### config.mk
export PLATFORM = asap7
export DESIGN_NAME = alu_sequencer_flat
export DESIGN_NICKNAME = d
export VERILOG_FILES = /design/src/rtl/alu_sequencer_if.sv /design/src/rtl/alu_sequencer.sv /design/src/flat_wrapper.sv
export SDC_FILE = /design/constraint.sdc
export NUM_CORES = 1
export LEC_CHECK = 0
export ABC_CLOCK_PERIOD_IN_PS = 190
export BUFFER_PORTS_ARGS = -buffer_cell BUFx2_ASAP7_75t_R
export CAP_MARGIN = 20
export CORE_AREA = 2 2 16.4 22.4
export CORNER = BC
export DETAILED_ROUTE_END_ITERATION = 6
export DIE_AREA = 0 0 18.4 24.4
export PLACE_DENSITY = 0.58
export SKIP_LAST_GASP = 1
export SLEW_MARGIN = 20
export SYNTH_ARGS = -nofsm -noshare
export SYNTH_HDL_FRONTEND = slang
export SYNTH_SLANG_ARGS = --single-unit
### constraint.sdc
# times in ps, capacitances in fF
create_clock -name clk -period 190 [get_ports clk]
set_input_delay 0 -clock clk [delete_from_list [all_inputs] [get_ports clk]]
set_output_delay 0 -clock clk [all_outputs]
set_load 5 [all_outputs]
### src/rtl/alu_sequencer_if.sv
// Command/response bundle between the control unit (master) and the
// multi-word ALU sequencer (slave).
interface alu_sequencer_if #(
    parameter int BitWidth = 8,
    parameter int Words    = 4
);
    localparam int W = BitWidth * Words;

    logic         cmd_valid;
    logic         cmd_ready;
    logic [3:0]   cmd_op;
    logic [W-1:0] cmd_a;
    logic [W-1:0] cmd_b;
    logic [3:0]   cmd_flags;
    logic         cmd_msb_first;

    logic         rsp_valid;
    logic         rsp_ready;
    logic [W-1:0] rsp_y;
    logic [3:0]   rsp_flags;

    modport master (
        output cmd_valid, cmd_op, cmd_a, cmd_b, cmd_flags, cmd_msb_first, rsp_ready,
        input  cmd_ready, rsp_valid, rsp_y, rsp_flags
    );

    modport slave (
        input  cmd_valid, cmd_op, cmd_a, cmd_b, cmd_flags, cmd_msb_first, rsp_ready,
        output cmd_ready, rsp_valid, rsp_y, rsp_flags
    );
endinterface

### src/rtl/alu_sequencer.sv
// Runs one wide command through a narrow combinational ALU, one slice per
// clock, chaining flags between slices and assembling the wide result.
module alu_sequencer #(
    parameter int BitWidth = 8,
    parameter int Words    = 4
) (
    input  logic                clk,
    input  logic                srst,
    alu_sequencer_if.slave      bus,
    output logic [3:0]          alu_func_op,
    output logic [BitWidth-1:0] alu_a,
    output logic [BitWidth-1:0] alu_b,
    output logic [3:0]          alu_iflags,
    output logic                alu_oe,
    input  logic [BitWidth-1:0] alu_y,
    input  logic [3:0]          alu_oflags
);
    localparam int W    = BitWidth * Words;
    localparam int IdxW = (Words > 1) ? $clog2(Words) : 1;
    localparam logic [IdxW-1:0] LastIdx = IdxW'(Words - 1);

    typedef enum logic [1:0] {IDLE, EXEC, DONE} state_t;

    state_t          state_reg, state_next;
    logic [IdxW-1:0] slice_reg, slice_next;
    logic [3:0]      op_reg;
    logic            msb_first_reg;
    logic [W-1:0]    a_reg, b_reg;
    logic [3:0]      chain_flags_reg;
    logic            z_run_reg, n_reg, v_reg;
    logic [W-1:0]    rsp_y_bus;

    logic            accept;
    logic            exec_step;
    logic [IdxW-1:0] phys_idx;

    assign bus.cmd_ready = (state_reg == IDLE);
    assign bus.rsp_valid = (state_reg == DONE);
    assign accept        = bus.cmd_valid && (state_reg == IDLE);
    assign exec_step     = (state_reg == EXEC);
    assign phys_idx      = msb_first_reg ? (LastIdx - slice_reg) : slice_reg;

    always_comb begin
        state_next = state_reg;
        slice_next = slice_reg;
        case (state_reg)
            IDLE: begin
                if (bus.cmd_valid) begin
                    state_next = EXEC;
                    slice_next = '0;
                end
            end
            EXEC: begin
                if (slice_reg == LastIdx) begin
                    state_next = DONE;
                    slice_next = '0;
                end else begin
                    slice_next = slice_reg + 1'b1;
                end
            end
            DONE: begin
                if (bus.rsp_ready) begin
                    state_next = IDLE;
                end
            end
            default: state_next = IDLE;
        endcase
    end

    // ALU drive is purely a function of registered state; quiet outside EXEC.
    always_comb begin
        alu_func_op = '0;
        alu_a       = '0;
        alu_b       = '0;
        alu_iflags  = '0;
        alu_oe      = 1'b0;
        if (exec_step) begin
            alu_func_op = op_reg;
            alu_a       = a_reg[int'(phys_idx) * BitWidth +: BitWidth];
            alu_b       = b_reg[int'(phys_idx) * BitWidth +: BitWidth];
            alu_iflags  = chain_flags_reg;
            alu_oe      = 1'b1;
        end
    end

    // chain_flags_reg holds CmdFlags for slice 0, then the previous slice's OFlags.
    always_ff @(posedge clk) begin
        if (srst) begin
            state_reg       <= IDLE;
            slice_reg       <= '0;
            op_reg          <= '0;
            msb_first_reg   <= 1'b0;
            a_reg           <= '0;
            b_reg           <= '0;
            chain_flags_reg <= '0;
            z_run_reg       <= 1'b0;
            n_reg           <= 1'b0;
            v_reg           <= 1'b0;
        end else begin
            state_reg <= state_next;
            slice_reg <= slice_next;
            if (accept) begin
                op_reg          <= bus.cmd_op;
                msb_first_reg   <= bus.cmd_msb_first;
                a_reg           <= bus.cmd_a;
                b_reg           <= bus.cmd_b;
                chain_flags_reg <= bus.cmd_flags;
                z_run_reg       <= 1'b1;
            end
            if (exec_step) begin
                chain_flags_reg <= alu_oflags;
                z_run_reg       <= z_run_reg & alu_oflags[0];
                if (phys_idx == LastIdx) begin
                    n_reg <= alu_oflags[2];
                    v_reg <= alu_oflags[3];
                end
            end
        end
    end

    for (genvar gi = 0; gi < Words; gi++) begin : g_slice
        logic [BitWidth-1:0] y_word_reg;

        always_ff @(posedge clk) begin
            if (srst) begin
                y_word_reg <= '0;
            end else if (exec_step && (phys_idx == IdxW'(gi))) begin
                y_word_reg <= alu_y;
            end
        end

        assign rsp_y_bus[gi*BitWidth +: BitWidth] = y_word_reg;
    end

    assign bus.rsp_y     = rsp_y_bus;
    assign bus.rsp_flags = {v_reg, n_reg, chain_flags_reg[1], z_run_reg};
endmodule

### src/flat_wrapper.sv
// flat-port wrapper written by rule: the top's interface ports become plain ports
module alu_sequencer_flat 
#(
    parameter int BitWidth = 8,
    parameter int Words    = 4
)
  (clk, srst, alu_func_op, alu_a, alu_b, alu_iflags, alu_oe, alu_y, alu_oflags, bus_cmd_valid, bus_cmd_op, bus_cmd_a, bus_cmd_b, bus_cmd_flags, bus_cmd_msb_first, bus_rsp_ready, bus_cmd_ready, bus_rsp_valid, bus_rsp_y, bus_rsp_flags);
  alu_sequencer_if #(.BitWidth(BitWidth), .Words(Words)) bus_i ();
  input  logic clk;
  input  logic srst;
  output logic [3:0] alu_func_op;
  output logic [BitWidth-1:0] alu_a;
  output logic [BitWidth-1:0] alu_b;
  output logic [3:0] alu_iflags;
  output logic alu_oe;
  input  logic [BitWidth-1:0] alu_y;
  input  logic [3:0] alu_oflags;
  input wire logic [$bits(bus_i.cmd_valid)-1:0] bus_cmd_valid;
  input wire logic [$bits(bus_i.cmd_op)-1:0] bus_cmd_op;
  input wire logic [$bits(bus_i.cmd_a)-1:0] bus_cmd_a;
  input wire logic [$bits(bus_i.cmd_b)-1:0] bus_cmd_b;
  input wire logic [$bits(bus_i.cmd_flags)-1:0] bus_cmd_flags;
  input wire logic [$bits(bus_i.cmd_msb_first)-1:0] bus_cmd_msb_first;
  input wire logic [$bits(bus_i.rsp_ready)-1:0] bus_rsp_ready;
  output wire logic [$bits(bus_i.cmd_ready)-1:0] bus_cmd_ready;
  output wire logic [$bits(bus_i.rsp_valid)-1:0] bus_rsp_valid;
  output wire logic [$bits(bus_i.rsp_y)-1:0] bus_rsp_y;
  output wire logic [$bits(bus_i.rsp_flags)-1:0] bus_rsp_flags;
  assign bus_i.cmd_valid = bus_cmd_valid;
  assign bus_i.cmd_op = bus_cmd_op;
  assign bus_i.cmd_a = bus_cmd_a;
  assign bus_i.cmd_b = bus_cmd_b;
  assign bus_i.cmd_flags = bus_cmd_flags;
  assign bus_i.cmd_msb_first = bus_cmd_msb_first;
  assign bus_i.rsp_ready = bus_rsp_ready;
  assign bus_cmd_ready = bus_i.cmd_ready;
  assign bus_rsp_valid = bus_i.rsp_valid;
  assign bus_rsp_y = bus_i.rsp_y;
  assign bus_rsp_flags = bus_i.rsp_flags;
  alu_sequencer #(.BitWidth(BitWidth), .Words(Words)) u_core (.clk(clk), .srst(srst), .bus(bus_i), .alu_func_op(alu_func_op), .alu_a(alu_a), .alu_b(alu_b), .alu_iflags(alu_iflags), .alu_oe(alu_oe), .alu_y(alu_y), .alu_oflags(alu_oflags));
endmodule
==> results of run 1 <==
synthesized netlist by cell type, types with 3 or more instances:
cell / n
OA211x2: 122
DFFHQNx1: 112
NAND2x1: 84
OR3x1: 55
INVx1: 48
BUFx2: 47
OA22x2: 32
AOI211x1: 22
AO211x2: 19
AND4x1: 17
BUFx3: 16
NOR2x1: 10
AND3x1: 8
AO21x1: 7
AOI21x1: 4
BUFx6f: 4
AND2x2: 3
OA21x2: 3
OAI21x1: 3
stage by stage:
step / setup TNS, ps / hold slack, ps / total power, mW
floorplan: 0 / 4.17 / 1.44
global route: -1199 / -0.517 / 2.37
global placement: 0 / 19.1 / 1.56
detailed placement: 0 / 19.3 / 1.56
CTS: -771 / -36.1 / 2.21
finish: -932 / 2.43 / 2.30
layout make-up:
cell class | count | area, µm² | share of cell area [%]
clock buffer | 10 | 1.36 | 1.04
clock inverter | 6 | 1.49 | 1.14
inverter | 50 | 2.33 | 1.78
multi-input combinational | 397 | 46.2 | 35.3
sequential | 112 | 32.7 | 25.0
tap | 148 | 4.32 | 3.30
timing repair buffer | 538 | 42.3 | 32.4
power by group through the flow:
stage / Sequential [mW] / Clock [mW] / Combinational (mW)
after floorplan: 1.05 / 0 / 0.388
after global placement: 1.07 / 0 / 0.490
after detailed placement: 1.07 / 0 / 0.491
after CTS: 1.03 / 0.570 / 0.603
after global routing: 1.04 / 0.601 / 0.727
final: 1.03 / 0.566 / 0.697
repair_timing:
action	4_1_cts	5_1_grt
hold buffers	185	137
hold endpoints to repair	111	104
setup buffers	11	14
gates cloned	3	5
endpoints found under the setup margin	22	59
pin swaps	9	8
resized for setup	32	37
routing by layer:
metal / track usage (%) / share of wire (%) / vias to the layer above
M1: - / - / 3238
M2: 12.9 / 35 / 4342
M3: 13.9 / 52 / 377
M4: 2.96 / 9.1 / 82
M5: 2.45 / 4.2 / 0
M6: 0 / 0 / 0
M7: 0 / 0 / -
worst max-delay path: stages, from the launching register on:
cell      delay, ps
DFFHQNx1         44
BUFx6f           19
OR2x6            22
BUFx6f           15
OA22x2           19
OA211x2          26
AOI211x1         15
BUFx3            22
logic make-up after synthesis:
group,after synthesis,share of synthesized area [%]
buffers and inverters,117,8.93
flip-flops,112,38.1
AO/OA/AOI/OAI,212,33.7
AND/OR/NAND/NOR,183,19.3
cell usage in the layout (no fill, tap or decap), types with 8 or more instances in the layout:
master	count
BUFx3	57
OA211x2	122
AO211x2	20
INVx1	45
AOI211x1	22
BUFx4f	8
NAND2x1	82
OR3x1	54
NOR2x1	9
OA22x2	32
BUFx4	11
BUFx2	450
AND3x1	8
BUFx6f	18
AND4x1	17
DFFHQNx1	109
worst max path at each step:
stage                                      endpoint  cells after the start
floorplan           u_core.g_slice[3].y_word_reg[0]                      5
global placement                           alu_a[0]                      7
detailed placement  u_core.g_slice[3].y_word_reg[1]                      6
CTS                                        alu_b[7]                      7
global route                               alu_b[7]                      7
finish                                     alu_b[7]                      7
==> metrics, run 1 <==
Non-Filler Instances about 1300; RR Endpoint u_core.g_slice[0].y_word_reg[5]; vias 8039; total wire length around 2700 µm; clk slew on worst S/H paths 27 ps; top cell type's share of synthesized area between 30% and 40%; Yosys warning count 1; Worst R2R Start u_core.slice_reg[1]; dpl cells around 900; failing checks setup timing; Core ar. 286 µm²; CTS tree built; n_diodes 0; WL/cell 2.18 µm; die height about 24 µm; Hold EP u_core.a_reg[20]; flops & latches, synth about 110; effective utilization at floorplan 30.0%; RSZ-0062 raised after global routing true; RD Place Congestion around 0.56; hpwl dp roughly 1900 µm; first-pass GRT wire length ~3700 µm; Setup Skew 4.97 ps; leak pwr around 83 nW; clock buffer depth 2; Nets 1197; Worst Path Class, Setup flip-flop to output pin; Cell Area, Synth 85.8 µm²; Setup crit end kind output pin; IO Port Bufs 151; Die X between 15 and 20 µm; I/O Pins 152; P_int 1.57 mW; Yosys top cell by area DFFHQNx1; minimum clock period 240 ps; Logic pwr share 30.4%; Max Freq around 4200 MHz; DR WL M4 between 200 and 250 µm; path depth of the worst reg2reg path 8; routed wl M3 ~1400 µm; CP Launch Type flip-flop; run status complete, but fails checks; Pre-Repair DR Iteration Count 4; Hold Fails Final Rpt 0; layout cell share with drive strength beyond 1 around two thirds; period utilization 126%; switching share of power between 30% and 40%; Psw between 0.7 and 0.8 mW; vias per std cell ~6.4; endpoints failing setup 42; Mapped Cells between 600 and 700; largest net degree at the start of global routing 67; vias in the first global route 6880; Clock Power Share about 25%; Area Growth Syn to Fin 52.4%; syn avg cell area ~0.14 µm²; GR Overflow Total 0; num rows 74; Data arrival, critical path 240 ps; CTS Sinks 112; Final WS setup -49.6 ps; Worst Tran Pin Value 95.9 ps; die footprint about 450 µm²; WP data required 190 ps; r2r setup slk -17 ps; TritonCTS Buffers 9; Min-Delay Path Class primary input to flip-flop; crit path launch u_core.slice_reg[1]; DRT M2 WL about 960 µm; Final Util 45.7%; H-tree depth 3; register area share after synthesis 38.1%; fill cell count approximately 1500; largest cells by area after synthesis DFFHQNx1 38%, OA211x2 17%, NAND2x1 8.6%; root buf cell BUFx4; ys flop type DFFHQNx1; Post-Synthesis Net Count about 710; Post-DP Area 99.5 µm²; Max FO, Critical Path 7; GRT Total Usage under 10%; max-cap violations 0; Worst slew margin between 70% and 80%; Iter 0 DRT Violations 148; DRC viols 0; post-layout instance area 131 µm²; pre-CTS setup slack 4.47 ps; Distinct cells, synth 27; max-slew violations 0; async set-reset flop share out of synthesis 0%; hold path startpoint bus_cmd_a[20]; Pwr per Cell Area 17600 mW/mm²; Min-Delay Path Depth 5; ANT nets after route 0; Skew-Pair Late Insertion Delay about 54 ps; maximum vdd drop around 5.2 mV; Seq pwr share 45.0%
Power figures use the tool's default switching activity.
==> run 2: changes to the inputs <==
--- a/config.mk
+++ b/config.mk
@@ -10,6 +10,7 @@
 export CAP_MARGIN = 20
 export CORE_AREA = 2 2 16.4 22.4
 export CORNER = BC
+export CTS_BUF_LIST = BUFx4_ASAP7_75t_R
 export DETAILED_ROUTE_END_ITERATION = 6
 export DIE_AREA = 0 0 18.4 24.4
 export PLACE_DENSITY = 0.58
==> metrics, run 2 (same netlist as run 1, synthesis figures left out) <==
Psw 0.723 mW (-0.10%); H-tree depth 3 (unchanged); Register Area 32.7 µm² (unchanged); leading cell types in the layout, fill and taps excluded 451 x BUFx2, 122 x OA211x2, 109 x DFFHQNx1; path depth of the worst reg2reg path 8 (unchanged); post-layout instance area 130 µm² (-0.21%); Skew-Pair Late Insertion Delay 54 ps (about the same); RSZ-0062 raised after global routing true; run status complete, but fails checks; Nets 1198 (+0.084%); max-slew violations 0 (unchanged); n_diodes 0 (unchanged); hpwl dp 1860 µm (unchanged); Area Growth Syn to Fin 52.1%; vias 8067 (+0.35%); P_int 1.51 mW (-4.2%); ANT nets after route 0 (unchanged); vias in the first global route 6868 (-0.17%); Setup crit end kind output pin; Worst Path Class, Setup flip-flop to output pin; RD Place Congestion 0.561 (unchanged); GR peak layer M3; I/O Pins 152 (unchanged); hold path startpoint bus_cmd_a[9]; Pre-Repair DR Iteration Count 3 (-1); Post-DP Area 99.5 µm² (unchanged); die height 24.4 µm (unchanged); Data arrival, critical path 238 ps (about the same); clk slew on worst S/H paths 27 ps (about the same); Hold Fails Final Rpt 0 (unchanged); RR Endpoint u_core.g_slice[0].y_word_reg[5]; minimum clock period 238 ps (-1.24 ps); Max Freq 4200 MHz (+0.52%); root buf cell BUFx4; Worst Tran Pin Value 91.4 ps (-4.43 ps); DRC viols 0 (unchanged); TritonCTS Buffers 9 (unchanged); Setup Skew 4.95 ps (-0.0189 ps); vias per std cell 6.39 (+0.27%); Max FO, Critical Path 14 (+7); Final WS setup -48.3 ps (+1.24 ps); first-pass GRT wire length 3750 µm (about the same); total wire length 2760 µm (+0.33%); GRT Total Usage 6.63% (about the same); num rows 74 (unchanged); CTS Sinks 112 (unchanged); largest net degree at the start of global routing 67 (unchanged); switching share of power 32.4% (+0.91 points); CTS tree built; M4 GRT Util 2.96% (unchanged); Iter 0 DRT Violations 138 (-6.8%); GR Overflow Total 0 (unchanged); die footprint 449 µm² (unchanged); WP data required 190 ps (about the same); pre-CTS setup slack 4.47 ps (unchanged); GR Layer Usage M3 13.9% (about the same); WL/cell 2.18 µm (+0.25%); maximum vdd drop 4.82 mV (-8.0%); Min-Delay Path Depth 5 (unchanged); r2r setup slk -17 ps (about the same); area of the multi-input gates 46.2 µm² (unchanged); endpoints failing setup 42 (unchanged); M2 Use GR 12.9% (unchanged); Clock Power Share 22.4% (-2.3 points); effective utilization at floorplan 30.0% (unchanged); Pwr per Cell Area 17100 mW/mm² (-2.7%); IO Port Bufs 151 (unchanged); Hold EP u_core.a_reg[9]; Worst R2R Start u_core.slice_reg[1]; Worst slew margin 71.4% (+1.4 points); Core ar. 286 µm² (unchanged); Die X 18.4 µm (unchanged); Logic pwr share 31.3% (+0.9 points); max-cap violations 0 (unchanged); leak pwr 83.0 nW (-0.42%); clock buffer depth 2 (unchanged); period utilization 125% (-0.65 points); failing checks setup timing; layout cell share with drive strength beyond 1 67.4% (about the same); Seq pwr share 46.3% (+1.3 points); Min-Delay Path Class primary input to flip-flop; leading cell type in the layout, fill and taps excluded BUFx2; CP Launch Type flip-flop; fill cell count 1493 (+0.13%)
-- run 2: critical path: stages (launching register included) --
cell      delay (ps)
DFFHQNx1          44
BUFx6f            19
NAND2x1           15
BUFx4f            22
OA22x2            21
OA211x2           20
AOI211x1          15
BUFx3             22
-- run 2: cell type report --
| type | instances | share of cell area, % |
|---|---|---|
| tap | 148 | 3.31 |
| clock inverter | 7 | 1.21 |
| multi-input combinational | 397 | 35.4 |
| timing repair buffer | 539 | 32.5 |
| clock buffer | 9 | 0.704 |
| inverter | 50 | 1.79 |
| sequential | 112 | 25.1 |
-- run 2: layer usage --
metal,up-vias,wire length (µm)
M1,3240,-
M2,4355,966
M3,388,1430
M4,84,246
M5,0,117
M6,0,0
M7,-,0
-- run 2: power groups by stage --
stage	combinational, mW	sequential [mW]	clock, mW
2_1_floorplan	0.388	1.05	0
3_3_place_gp	0.490	1.07	0
3_5_place_dp	0.491	1.07	0
4_1_cts	0.603	1.03	0.504
5_1_grt	0.728	1.04	0.534
6_report	0.698	1.03	0.498
-- run 2: worst max-delay path by stage --
stage / from / end / cells past startpoint
after detailed placement: u_core.slice_reg[1] / u_core.g_slice[3].y_word_reg[1] / 6
after global placement: u_core.slice_reg[1] / alu_a[0] / 7
final: u_core.slice_reg[1] / alu_b[3] / 7
after floorplan: u_core.msb_first_reg / u_core.g_slice[3].y_word_reg[0] / 5
after CTS: u_core.slice_reg[1] / alu_b[7] / 7
after global routing: u_core.slice_reg[1] / alu_b[7] / 7
-- run 2: through the flow --
step                      instances  hold WS (ps)  TNS (ps)  utilization (%)  total power [mW]
after detailed placement        891          19.3         0             34.8              1.56
after CTS                      1106         -36.1      -771             41.0              2.14
after global routing           1262        -0.651     -1199             45.6              2.30
after floorplan                 624          4.17         0                -              1.44
after global placement          891          19.1         0             34.8              1.56
final                          1262          2.64      -928             45.6              2.23
-- run 2: what timing repair did --
item / in CTS / in global routing
setup buffers: 11 / 14
gates resized for setup: 32 / 37
endpoints found under the hold margin: 111 / 105
pin swaps: 9 / 8
gates cloned: 3 / 5
setup endpoints to repair: 22 / 59
hold buffers: 185 / 138
